===== src/rtl/ppt_pkg.sv =====
// Shared definitions for the multi-channel pulse-train engine: register map,
// CTRL/STATUS bit positions and the per-channel state encoding.
package ppt_pkg;
  localparam logic [2:0] OFF_CTRL   = 3'd0;
  localparam logic [2:0] OFF_DIV    = 3'd1;
  localparam logic [2:0] OFF_PER_LO = 3'd2;
  localparam logic [2:0] OFF_PER_HI = 3'd3;
  localparam logic [2:0] OFF_WID_LO = 3'd4;
  localparam logic [2:0] OFF_WID_HI = 3'd5;
  localparam logic [2:0] OFF_COUNT  = 3'd6;
  localparam logic [2:0] OFF_STATUS = 3'd7;

  localparam logic [7:0] ADDR_SYNC     = 8'hF0;
  localparam logic [7:0] ADDR_IRQ_STAT = 8'hF1;

  localparam int CTRL_RUN  = 0;
  localparam int CTRL_CONT = 1;
  localparam int CTRL_POL  = 2;
  localparam int STAT_BUSY = 0;
  localparam int STAT_DONE = 1;
  localparam int STAT_ERR  = 2;

  typedef enum logic [1:0] {ST_IDLE, ST_ACTIVE, ST_DONE} ch_state_t;

  function automatic logic [3:0] clamp_div(input logic [4:0] d);
    return d[4] ? 4'hF : d[3:0];
  endfunction
endpackage


===== src/rtl/ppt_channel.sv =====
// One pulse-train channel: register file, shadow copies, prescaler,
// IDLE/ACTIVE/DONE sequencer and the registered pulse output.
module ppt_channel
  import ppt_pkg::*;
#(
  parameter int CNT_W  = 16,
  parameter int PCNT_W = 8
) (
  input  logic       clk,
  input  logic       rst,
  input  logic       we,
  input  logic [2:0] waddr,
  input  logic [7:0] wdata,
  input  logic       sync,
  input  logic [2:0] raddr,
  output logic [7:0] rdata,
  output logic       pulse_out,
  output logic       busy,
  output logic       done,
  output logic       done_evt
);
  logic [2:0]        ctrl_r;
  logic [4:0]        div_r;
  logic [CNT_W-1:0]  per_r, wid_r, per_sh, wid_sh, phase;
  logic [PCNT_W-1:0] cnt_r, cnt_sh, pcnt;
  logic [3:0]        div_sh;
  logic [14:0]       presc;
  logic              err_r;
  ch_state_t         state;

  logic        ctrl_wr, start, abort, per_ok, burst, start_burst;
  logic        tick, wrap, last, zero_burst, act_nxt, pol_nxt;
  logic [15:0] presc_lim, per16, wid16;

  assign ctrl_wr     = we && (waddr == OFF_CTRL);
  assign start       = (ctrl_wr && wdata[CTRL_RUN]) || (sync && ctrl_r[CTRL_RUN] && !ctrl_wr);
  assign abort       = ctrl_wr && !wdata[CTRL_RUN];
  assign per_ok      = (per_r != '0);
  assign burst       = !ctrl_r[CTRL_CONT];
  assign start_burst = ctrl_wr ? !wdata[CTRL_CONT] : !ctrl_r[CTRL_CONT];
  assign pol_nxt     = ctrl_wr ? wdata[CTRL_POL] : ctrl_r[CTRL_POL];

  assign presc_lim  = (16'd1 << div_sh) - 16'd1;
  assign tick       = ({1'b0, presc} == presc_lim);
  assign wrap       = tick && (phase == per_sh - CNT_W'(1));
  assign last       = burst && (pcnt + PCNT_W'(1) == cnt_sh);
  assign zero_burst = burst && (cnt_sh == '0);

  // Active level as it will be after this edge, so pulse_out leads nothing.
  always_comb begin
    act_nxt = 1'b0;
    if (start)
      act_nxt = per_ok && (wid_r != '0) && !(start_burst && cnt_r == '0);
    else if (!abort && state == ST_ACTIVE && !zero_burst) begin
      if (wrap)      act_nxt = !last && (wid_r != '0);
      else if (tick) act_nxt = (phase + CNT_W'(1)) < wid_sh;
      else           act_nxt = phase < wid_sh;
    end
  end

  always_ff @(posedge clk) begin
    if (rst) begin
      ctrl_r <= '0; div_r <= '0; per_r <= '0; wid_r <= '0; cnt_r <= '0;
      per_sh <= '0; wid_sh <= '0; cnt_sh <= '0; div_sh <= '0;
      presc <= '0; phase <= '0; pcnt <= '0; err_r <= 1'b0;
      state <= ST_IDLE; pulse_out <= 1'b0; done_evt <= 1'b0;
    end else begin
      done_evt <= 1'b0;
      if (we) begin
        case (waddr)
          OFF_CTRL:   ctrl_r <= wdata[2:0];
          OFF_DIV:    div_r <= wdata[4:0];
          OFF_PER_LO: per_r[7:0] <= wdata;
          OFF_PER_HI: per_r[CNT_W-1:8] <= wdata[CNT_W-9:0];
          OFF_WID_LO: wid_r[7:0] <= wdata;
          OFF_WID_HI: wid_r[CNT_W-1:8] <= wdata[CNT_W-9:0];
          OFF_COUNT:  cnt_r <= wdata[PCNT_W-1:0];
          default: ;
        endcase
      end
      if (start) begin
        if (!per_ok) begin
          err_r <= 1'b1;
          state <= ST_IDLE;
        end else begin
          err_r  <= 1'b0;
          per_sh <= per_r;
          wid_sh <= wid_r;
          cnt_sh <= cnt_r;
          div_sh <= clamp_div(div_r);
          presc  <= '0;
          phase  <= '0;
          pcnt   <= '0;
          state  <= ST_ACTIVE;
        end
      end else if (abort) begin
        state <= ST_IDLE;
      end else if (state == ST_ACTIVE) begin
        if (zero_burst) begin
          state    <= ST_DONE;
          done_evt <= 1'b1;
        end else if (tick) begin
          presc <= '0;
          if (wrap) begin
            // Pick up live settings only here so a pulse is never cut short;
            // a zero period is not adopted since it would never wrap.
            phase  <= '0;
            pcnt   <= pcnt + PCNT_W'(1);
            wid_sh <= wid_r;
            div_sh <= clamp_div(div_r);
            if (per_ok) per_sh <= per_r;
            if (last) begin
              state    <= ST_DONE;
              done_evt <= 1'b1;
            end
          end else begin
            phase <= phase + CNT_W'(1);
          end
        end else begin
          presc <= presc + 15'd1;
        end
      end
      pulse_out <= act_nxt ^ pol_nxt;
    end
  end

  assign busy  = (state == ST_ACTIVE);
  assign done  = (state == ST_DONE);
  assign per16 = 16'(per_r);
  assign wid16 = 16'(wid_r);

  always_comb begin
    rdata = '0;
    case (raddr)
      OFF_CTRL:   rdata = {5'd0, ctrl_r};
      OFF_DIV:    rdata = {3'd0, div_r};
      OFF_PER_LO: rdata = per16[7:0];
      OFF_PER_HI: rdata = per16[15:8];
      OFF_WID_LO: rdata = wid16[7:0];
      OFF_WID_HI: rdata = wid16[15:8];
      OFF_COUNT:  rdata = 8'(cnt_r);
      OFF_STATUS: rdata = {5'd0, err_r, done, busy};
      default: ;
    endcase
  end
endmodule


===== src/rtl/multi_ppt_engine.sv =====
// Multi-channel pulse-train engine top: address decode, read mux, SYNC start
// and optional interrupt status (enabled by defining PPT_IRQ_EN).
module multi_ppt_engine
  import ppt_pkg::*;
#(
  parameter int NUM_CH = 4,
  parameter int CNT_W  = 16,
  parameter int PCNT_W = 8
) (
  input  logic              clk,
  input  logic              rst,
  input  logic [7:0]        reg_addr,
  input  logic [7:0]        reg_wdata,
  input  logic              reg_we,
  output logic [7:0]        reg_rdata,
  output logic [NUM_CH-1:0] pulse_out,
  output logic [NUM_CH-1:0] busy,
`ifdef PPT_IRQ_EN
  output logic              irq,
`endif
  output logic [NUM_CH-1:0] done
);
  logic [NUM_CH-1:0]      sel, sync_vec, done_evt;
  logic [NUM_CH-1:0][7:0] ch_rdata;

  // SYNC is a byte register, so only channels 0..7 can be group-started.
  assign sync_vec = (reg_we && reg_addr == ADDR_SYNC) ? NUM_CH'(reg_wdata) : '0;

  for (genvar g = 0; g < NUM_CH; g++) begin : g_ch
    assign sel[g] = (reg_addr[7:3] == 5'(g));
    ppt_channel #(.CNT_W(CNT_W), .PCNT_W(PCNT_W)) u_ch (
      .clk       (clk),
      .rst       (rst),
      .we        (reg_we & sel[g]),
      .waddr     (reg_addr[2:0]),
      .wdata     (reg_wdata),
      .sync      (sync_vec[g]),
      .raddr     (reg_addr[2:0]),
      .rdata     (ch_rdata[g]),
      .pulse_out (pulse_out[g]),
      .busy      (busy[g]),
      .done      (done[g]),
      .done_evt  (done_evt[g])
    );
  end

`ifdef PPT_IRQ_EN
  logic [NUM_CH-1:0] irq_stat, irq_clr;

  assign irq_clr = (reg_we && reg_addr == ADDR_IRQ_STAT) ? NUM_CH'(reg_wdata) : '0;

  // A completion landing with a clear of the same bit keeps the bit set.
  always_ff @(posedge clk) begin
    if (rst) irq_stat <= '0;
    else     irq_stat <= (irq_stat & ~irq_clr) | done_evt;
  end

  assign irq = |irq_stat;
`else
  logic unused_done_evt;
  assign unused_done_evt = ^done_evt;
`endif

  always_comb begin
    reg_rdata = '0;
    for (int i = 0; i < NUM_CH; i++)
      if (sel[i]) reg_rdata = ch_rdata[i];
`ifdef PPT_IRQ_EN
    if (reg_addr == ADDR_IRQ_STAT) reg_rdata = 8'(irq_stat);
`endif
  end
endmodule


===== config.mk =====
export PLATFORM = asap7
export DESIGN_NAME = multi_ppt_engine
export DESIGN_NICKNAME = d
export VERILOG_FILES = /design/src/rtl/ppt_pkg.sv /design/src/rtl/ppt_channel.sv /design/src/rtl/multi_ppt_engine.sv
export SDC_FILE = /design/constraint.sdc
export NUM_CORES = 2
export LEC_CHECK = 0
export ABC_AREA = 1
export BUFFER_PORTS_ARGS = -buffer_cell BUFx4_ASAP7_75t_R
export CAP_MARGIN = 20
export CORE_MARGIN = 1
export CORE_UTILIZATION = 35
export CORNER = TC
export DETAILED_ROUTE_END_ITERATION = 16
export GPL_ROUTABILITY_DRIVEN = 0
export PLACE_DENSITY = 0.58
export SLEW_MARGIN = 20
export SYNTH_ARGS = -nofsm -noshare
export SYNTH_HDL_FRONTEND = slang
export SYNTH_SLANG_ARGS = --single-unit

===== constraint.sdc =====
# times in ps, capacitances in fF
create_clock -name clk -period 510 [get_ports clk]
set_clock_uncertainty 10 [all_clocks]
set_input_delay 102 -clock clk [delete_from_list [all_inputs] [get_ports clk]]
set_output_delay 102 -clock clk [all_outputs]
set_load 1 [all_outputs]

## Word level (Yosys, flattened, before mapping)

Index checks and enable logic that the tools add are counted.

| word-level totals | value |
|---|---|
| flip-flop bits (word level) | 540 |
| input port bits | 19 |
| output and inout port bits | 20 |
| word-level logic and storage cells | 573 |

| cells by class | value |
|---|---|
| add/subtract/negate cells | 20 |
| magnitude comparators | 8 |
| equality and inequality tests | 43 |
| shifts and indexed selects | 4 |
| mux-type cells | 237 |
| bitwise operators | 8 |
| reductions and logical operators | 185 |

Operators with widths:

| kind | count |
|---|---|
| 2-to-1 mux 16 bit | 84 |
| 2-to-1 mux 15 bit | 24 |
| 2-to-1 mux 8 bit | 32 |
| one-hot mux 8 bit (8 select lines) | 4 |
| 2-to-1 mux 4 bit | 33 |
| less-than comparator 16 bit | 8 |
| nonzero test 16 bit | 8 |
| subtractor 16 x 1 -> 16 bit, second input constant | 8 |
| adder 16 x 1 -> 16 bit, second input constant | 4 |
| == test 15 x 16 -> 1 bit | 4 |
| == test 16 bit | 4 |
| logical NOT 8 bit | 8 |
| AND reduction 2 bit | 32 |
| << shifter 1 x 4 -> 16 bit, first input constant | 4 |
| adder 15 x 1 -> 15 bit, second input constant | 4 |
| logical AND 1 bit | 57 |
| 2-to-1 mux 2 bit | 28 |
| nonzero test 4 bit | 12 |
| AND reduction 5 bit | 8 |
| adder 8 x 1 -> 8 bit, second input constant | 4 |
| == test 8 bit | 4 |
| 2-to-1 mux 1 bit | 32 |
| AND reduction 4 bit | 8 |
| logical NOT 1 bit | 26 |
| other kinds (18) | 65 |

## Longest topological paths before layout

| depth | value |
|---|---|
| depth in word-level cells | 10 |
| mapped depth | 19 |
| depth with buffers taken out | 18 |

## Hierarchy

A second synthesis with hierarchy kept.

| unflattened totals | value |
|---|---|
| cell total of the unflattened synthesis | 4857 |
| area, all modules | 586.145 µm² |

By module, submodules not included:

| module | times used | cells each | area each (µm²) | sequential area each (µm²) |
|---|---|---|---|---|
| ppt_channel at g_ch[0].u_ch ... | 3 | 1195 | 144.342 | 39.658 |
| ppt_channel at g_ch[3].u_ch | 1 | 1155 | 140.128 | 39.658 |
| multi_ppt_engine | 1 | 117 | 12.991 | 0.000 |

## Worst setup path after synthesis

Ideal clock, no wire load.

| path | value |
|---|---|
| path type | input port to flip-flop |
| from | input port reg_addr[0] |
| to | register g_ch[1].u_ch.wid_sh[12] |
| library setup time | 20.2 ps |
| data arrival time | 490.7 ps |
| data required time | 479.8 ps |
| path slack | -10.9 ps |
| cell stages on the path | 17 |
| path buffers | 4 |
| cell sequence | BUFx3 > INVx2 > AND3x2 > BUFx3 > NAND2x1 > OR3x1 > NAND2x1 > INVx2 > NOR2x2 > NAND2x2 > NAND2x2 > INVx3 > AO21x1 > BUFx3 > BUFx2 > AO21x1 > NOR2x1 |

| on the way | value |
|---|---|
| longest elaborated chain between the ends | 8 |
| elaborated cells between the ends (all ways) | 19 |
| those cells by class | 4 x eq/ne; 2 x mux; 13 x reduce/logical |

RTL lines:

| element | line | source |
|---|---|---|
| start, declared | multi_ppt_engine.sv:12 | `input logic [7:0] reg_addr,` |
| == test 8 bit | multi_ppt_engine.sv:27 | `assign sync_vec = (reg_we && reg_addr == ADDR_SYNC) ? NUM_CH'(reg_wdata) : '0;` |
| logical AND 1 bit | multi_ppt_engine.sv:27 |  |
| 2-to-1 mux 4 bit | multi_ppt_engine.sv:27 |  |
| logical AND 1 bit (2 in a row) | ppt_channel.sv:36 | `assign start = (ctrl_wr && wdata[CTRL_RUN]) \|\| (sync && ctrl_r[CTRL_RUN] && !ctrl_wr);` |
| logical OR 1 bit | ppt_channel.sv:36 |  |
| inequality test 2 x 1 -> 1 bit (no line), or another cell as far along | - |  |
| AND reduction 6 bit (no line) | - |  |
| end signal, assigned | ppt_channel.sv:88 | `wid_sh <= wid_r;` |
| end signal, assigned | ppt_channel.sv:109 | `wid_sh <= wid_r;` |
| end, declared | ppt_channel.sv:24 | `logic [CNT_W-1:0] per_r, wid_r, per_sh, wid_sh, phase;` |

Parallel ways exist; a longest one is shown, timed or not.
A chain may end at the register's enable or synchronous reset.

## Worst setup path after layout

| path | value |
|---|---|
| from | input port reg_addr[2] |
| to | output port reg_rdata[5] |

| on the way | value |
|---|---|
| longest elaborated chain between the ends | 6 |
| elaborated cells between the ends (all ways) | 16 |
| those cells by class | 7 x eq/ne; 8 x mux; 1 x reduce/logical |

RTL lines:

| element | line | source |
|---|---|---|
| == test 3 bit, or another cell as far along | ppt_channel.sv:134 | `case (raddr)` |
| one-hot mux 8 bit (8 select lines) | ppt_channel.sv:134 |  |
| 2-to-1 mux 8 bit (3 in a row) | multi_ppt_engine.sv:67 | `if (sel[i]) reg_rdata = ch_rdata[i];` |
| 2-to-1 mux 8 bit (*) | multi_ppt_engine.sv:67 |  |
| end, declared | multi_ppt_engine.sv:15 | `output logic [7:0] reg_rdata,` |

Mark *: on every way between the ends. The rest lies on a longest branch, timed or not.

==> impl_metrics.ini <==
[outcome]
outcome = finished, final reports clean

[cells_and_area]
design_area_um2 = 589.6
layout_common_cells = NAND2x1, INVx1, DFFHQNx1
ff_latch_area_um2 = 157.5
multi_input_area_um2 = 346.1
drive_gt1_share_pct = 23.53
final_common_cell = NAND2x1
final_nets = 4744
syn_to_final_growth_pct = 7.348
instances_no_fill = 5117
fill_cells = 7615
insertedDiodeCount = 0

[routing]
ant_nets = 0
drt-pass1-iter-count = 6
dr_wl_m3_um = 6343
routed-wl-m4_um = 851
num_vias = 38959
drt-total-wl_um = 12880
wl_per_cell_um = 2.518
remaining_drc_errors = 0
first_iter_violations = 872
m2Wirelength_um = 5475
routed_via_density = 7.614

[power]
ir_drop_v = 0.002480
share_comb_of_total_power_pct = 3.8
swShare_pct = 24.20
seqPwrFrac_pct = 51.9
switchingPower_uw = 585.4
p_leak_uw = 0.6286
power_uw = 2419
pwr-share-clk_pct = 44.2
p_per_area_mw_per_mm2 = 4102
internal_power_uw = 1833

[worst_setup_path]
crit_fanout = 8
start_kind = input port
cp.required_ps = 398
crit_path_end_kind = output pin
arrival_ps = 393
critical_path_class = input port to output pin

[clock_tree]
cts.clk_slew.worst_paths_ps = 18
cts_tree = done
htreeDepth = 2
clock_sinks = 540
clk-insertion-delay-late_ps = 101
cts_made_buffers = 34
clockBufferDepth = 3
postCtsHoldBufs = 0
root_buffer = BUFx8

[floorplan]
die_w_um = 41.61
row_count = 146
core_mm2 = 0.001560
dieArea_mm2 = 0.001732
start_util_pct = 35.20
io_pins = 39
dieHeight_um = 41.61

[global_routing]
grt_pass1_vias = 34558
grt_pass1_wl_um = 19360
grt-ovfl-total = 0
grt_max_degree = 64
gr-usage-all-layers_pct = 8.672

[synthesis]
yosysWarningCount = 1
synth_ff_type = DFFHQNx1
synth_cell_types = 46
synth-seq-cells = 540
netlist_instances = 4631
synth_seq_area_share_pct = 28.67
synthArstFlopShare_pct = 0
syn_avg_cell_area_um2 = 0.1186
netlist_area_um2 = 549.3
synth.net_count = 4650

[place]
placed_area_um2 = 570.1
hpwl_um = 9962
dp.cells = 5033
io_buffers = 38

[sta]
tns_ps = 0
timing.hold.ws_ps = 31.55
post-route-period-util_pct = 99.05
finalSetupViolations = 0
period_minus_slack_ps = 505.1
slew_headroom_pct = 35.81
tightestPinTransition_ps = 205.4
slew_violations = 0
fmax_mhz = 1980
hold_viol_final = 0
rsz0062_at_grt = yes

[hold_path]
hold_path_class = input port to flop

[run]
cap_viol_max_count = 0
power groups by stage:
stage | sequential [µW] | clock, µW | combinational (µW)
finish | 1260 | 1070 | 92.9
global route | 1250 | 1120 | 96.6
CTS | 1260 | 1080 | 92.2
detailed placement | 1300 | 0 | 91.7
global placement | 1300 | 0 | 91.6
floorplan | 1300 | 0 | 63.2
registers in the layout, summed over array words and instances, names as in the netlist, 8 cells and up:
name              cells
g_ch.u_ch.per16      64
g_ch.u_ch.wid_sh     64
g_ch.u_ch.pcnt       32
g_ch.u_ch.per_sh     64
g_ch.u_ch.presc      60
g_ch.u_ch.wid16      64
g_ch.u_ch.div_r      20
g_ch.u_ch.ctrl_r     12
g_ch.u_ch.cnt_r      32
g_ch.u_ch.cnt_sh     32
g_ch.u_ch.phase      64
g_ch.u_ch.div_sh     16
g_ch.u_ch.state       8
worst max-delay path: stages:
cell and delay [ps]:
BUFx4 26, BUFx6f 23, AND3x4 30, BUFx3 22
AO32x1 31, AO221x1 31, AO21x1 27, AO21x1 27
OR3x1 41, BUFx4f 25
stage by stage:
step | worst slack, ps | utilization (%)
6_report | 4.851 | 37.79
3_5_place_dp | -13.92 | 36.54
3_3_place_gp | -13.09 | 36.54
5_1_grt | -1.032 | 37.79
4_1_cts | 0.5334 | 37.62
2_1_floorplan | -2.620 | -
final timing paths:
| kind | start | endpoint | slack [ps] | cells after the start |
|---|---|---|---|---|
| worst max-delay path | reg_addr[2] | reg_rdata[5] | 5 | 10 |
| worst min-delay path | rst | g_ch[2].u_ch.phase[6] | 32 | 2 |
| worst max register to register | g_ch[0].u_ch.per_sh[4] | g_ch[0].u_ch.pcnt[2] | 17 | 16 |
| worst min register to register | g_ch[0].u_ch.state[1] | g_ch[0].u_ch.state[1] | 43 | 1 |
Yosys cell counts (3+ instances only):
master,count,share of area [%]
AND2x2,108,1.7
AND3x1,147,2.3
AND4x1,61,1.1
AND5x1,25,0.53
AO21x1,134,2.1
AO221x1,17,0.45
AO22x1,34,0.81
AO32x1,24,0.51
AOI211x1,8,0.25
AOI21x1,307,6.5
AOI221x1,3,0.11
AOI22x1,26,0.69
BUFx2,211,2.8
BUFx3,27,0.43
DFFHQNx1,540,29
INVx1,625,5.0
INVx2,11,0.12
MAJx2,3,0.072
NAND2x1,729,12
NAND2x2,8,0.21
NAND3x1,81,2.4
NOR2x1,426,6.8
NOR2x2,14,0.37
NOR3x1,51,1.5
OA211x2,222,4.7
OA21x2,73,1.4
OA22x2,3,0.080
OAI21x1,274,5.8
OAI22x1,43,1.1
OR2x2,35,0.56
OR3x1,63,1.0
OR4x1,38,0.71
XNOR2x2,40,1.2
XOR2x2,203,5.9
repair_timing:
item,in CTS,in global routing
gates resized for setup,15,19
setup buffers,1,21
endpoints found under the setup margin,20,102
pin swaps,1,13
gates cloned,0,0
layout make-up:
cell class | instances | share of cell area (%)
Multi-Input combinational cell | 3209 | 58.70
Inverter | 639 | 4.844
Sequential cell | 540 | 26.71
Tap cell | 366 | 1.810
Clock inverter | 17 | 0.6256
Clock buffer | 45 | 2.156
Timing Repair Buffer | 301 | 5.151
metal layers:
layer | track usage [%] | vias to the layer above | share of wire, %
M1 | - | 15447 | -
M2 | 21.45 | 21841 | 42
M3 | 17.83 | 1509 | 49
M4 | 1.548 | 160 | 6.6
M5 | 1.114 | 2 | 1.6
M6 | 0 | 0 | 0.093
M7 | 0 | - | 0
cells by family (layout without fill, tap and decap cells):
kind of cell	after synthesis	count (layout)	share of synthesized area [%]
AOI/OAI and AO/OA	1171	1171	24.72
buffers and inverters	882	1002	8.486
DFF	540	540	28.67
xor gates and xnor gates	243	243	7.095
adders and majority gates	3	3	0.07167
and+or+nand+nor	1792	1792	30.96
Power figures use the tool's default switching activity.
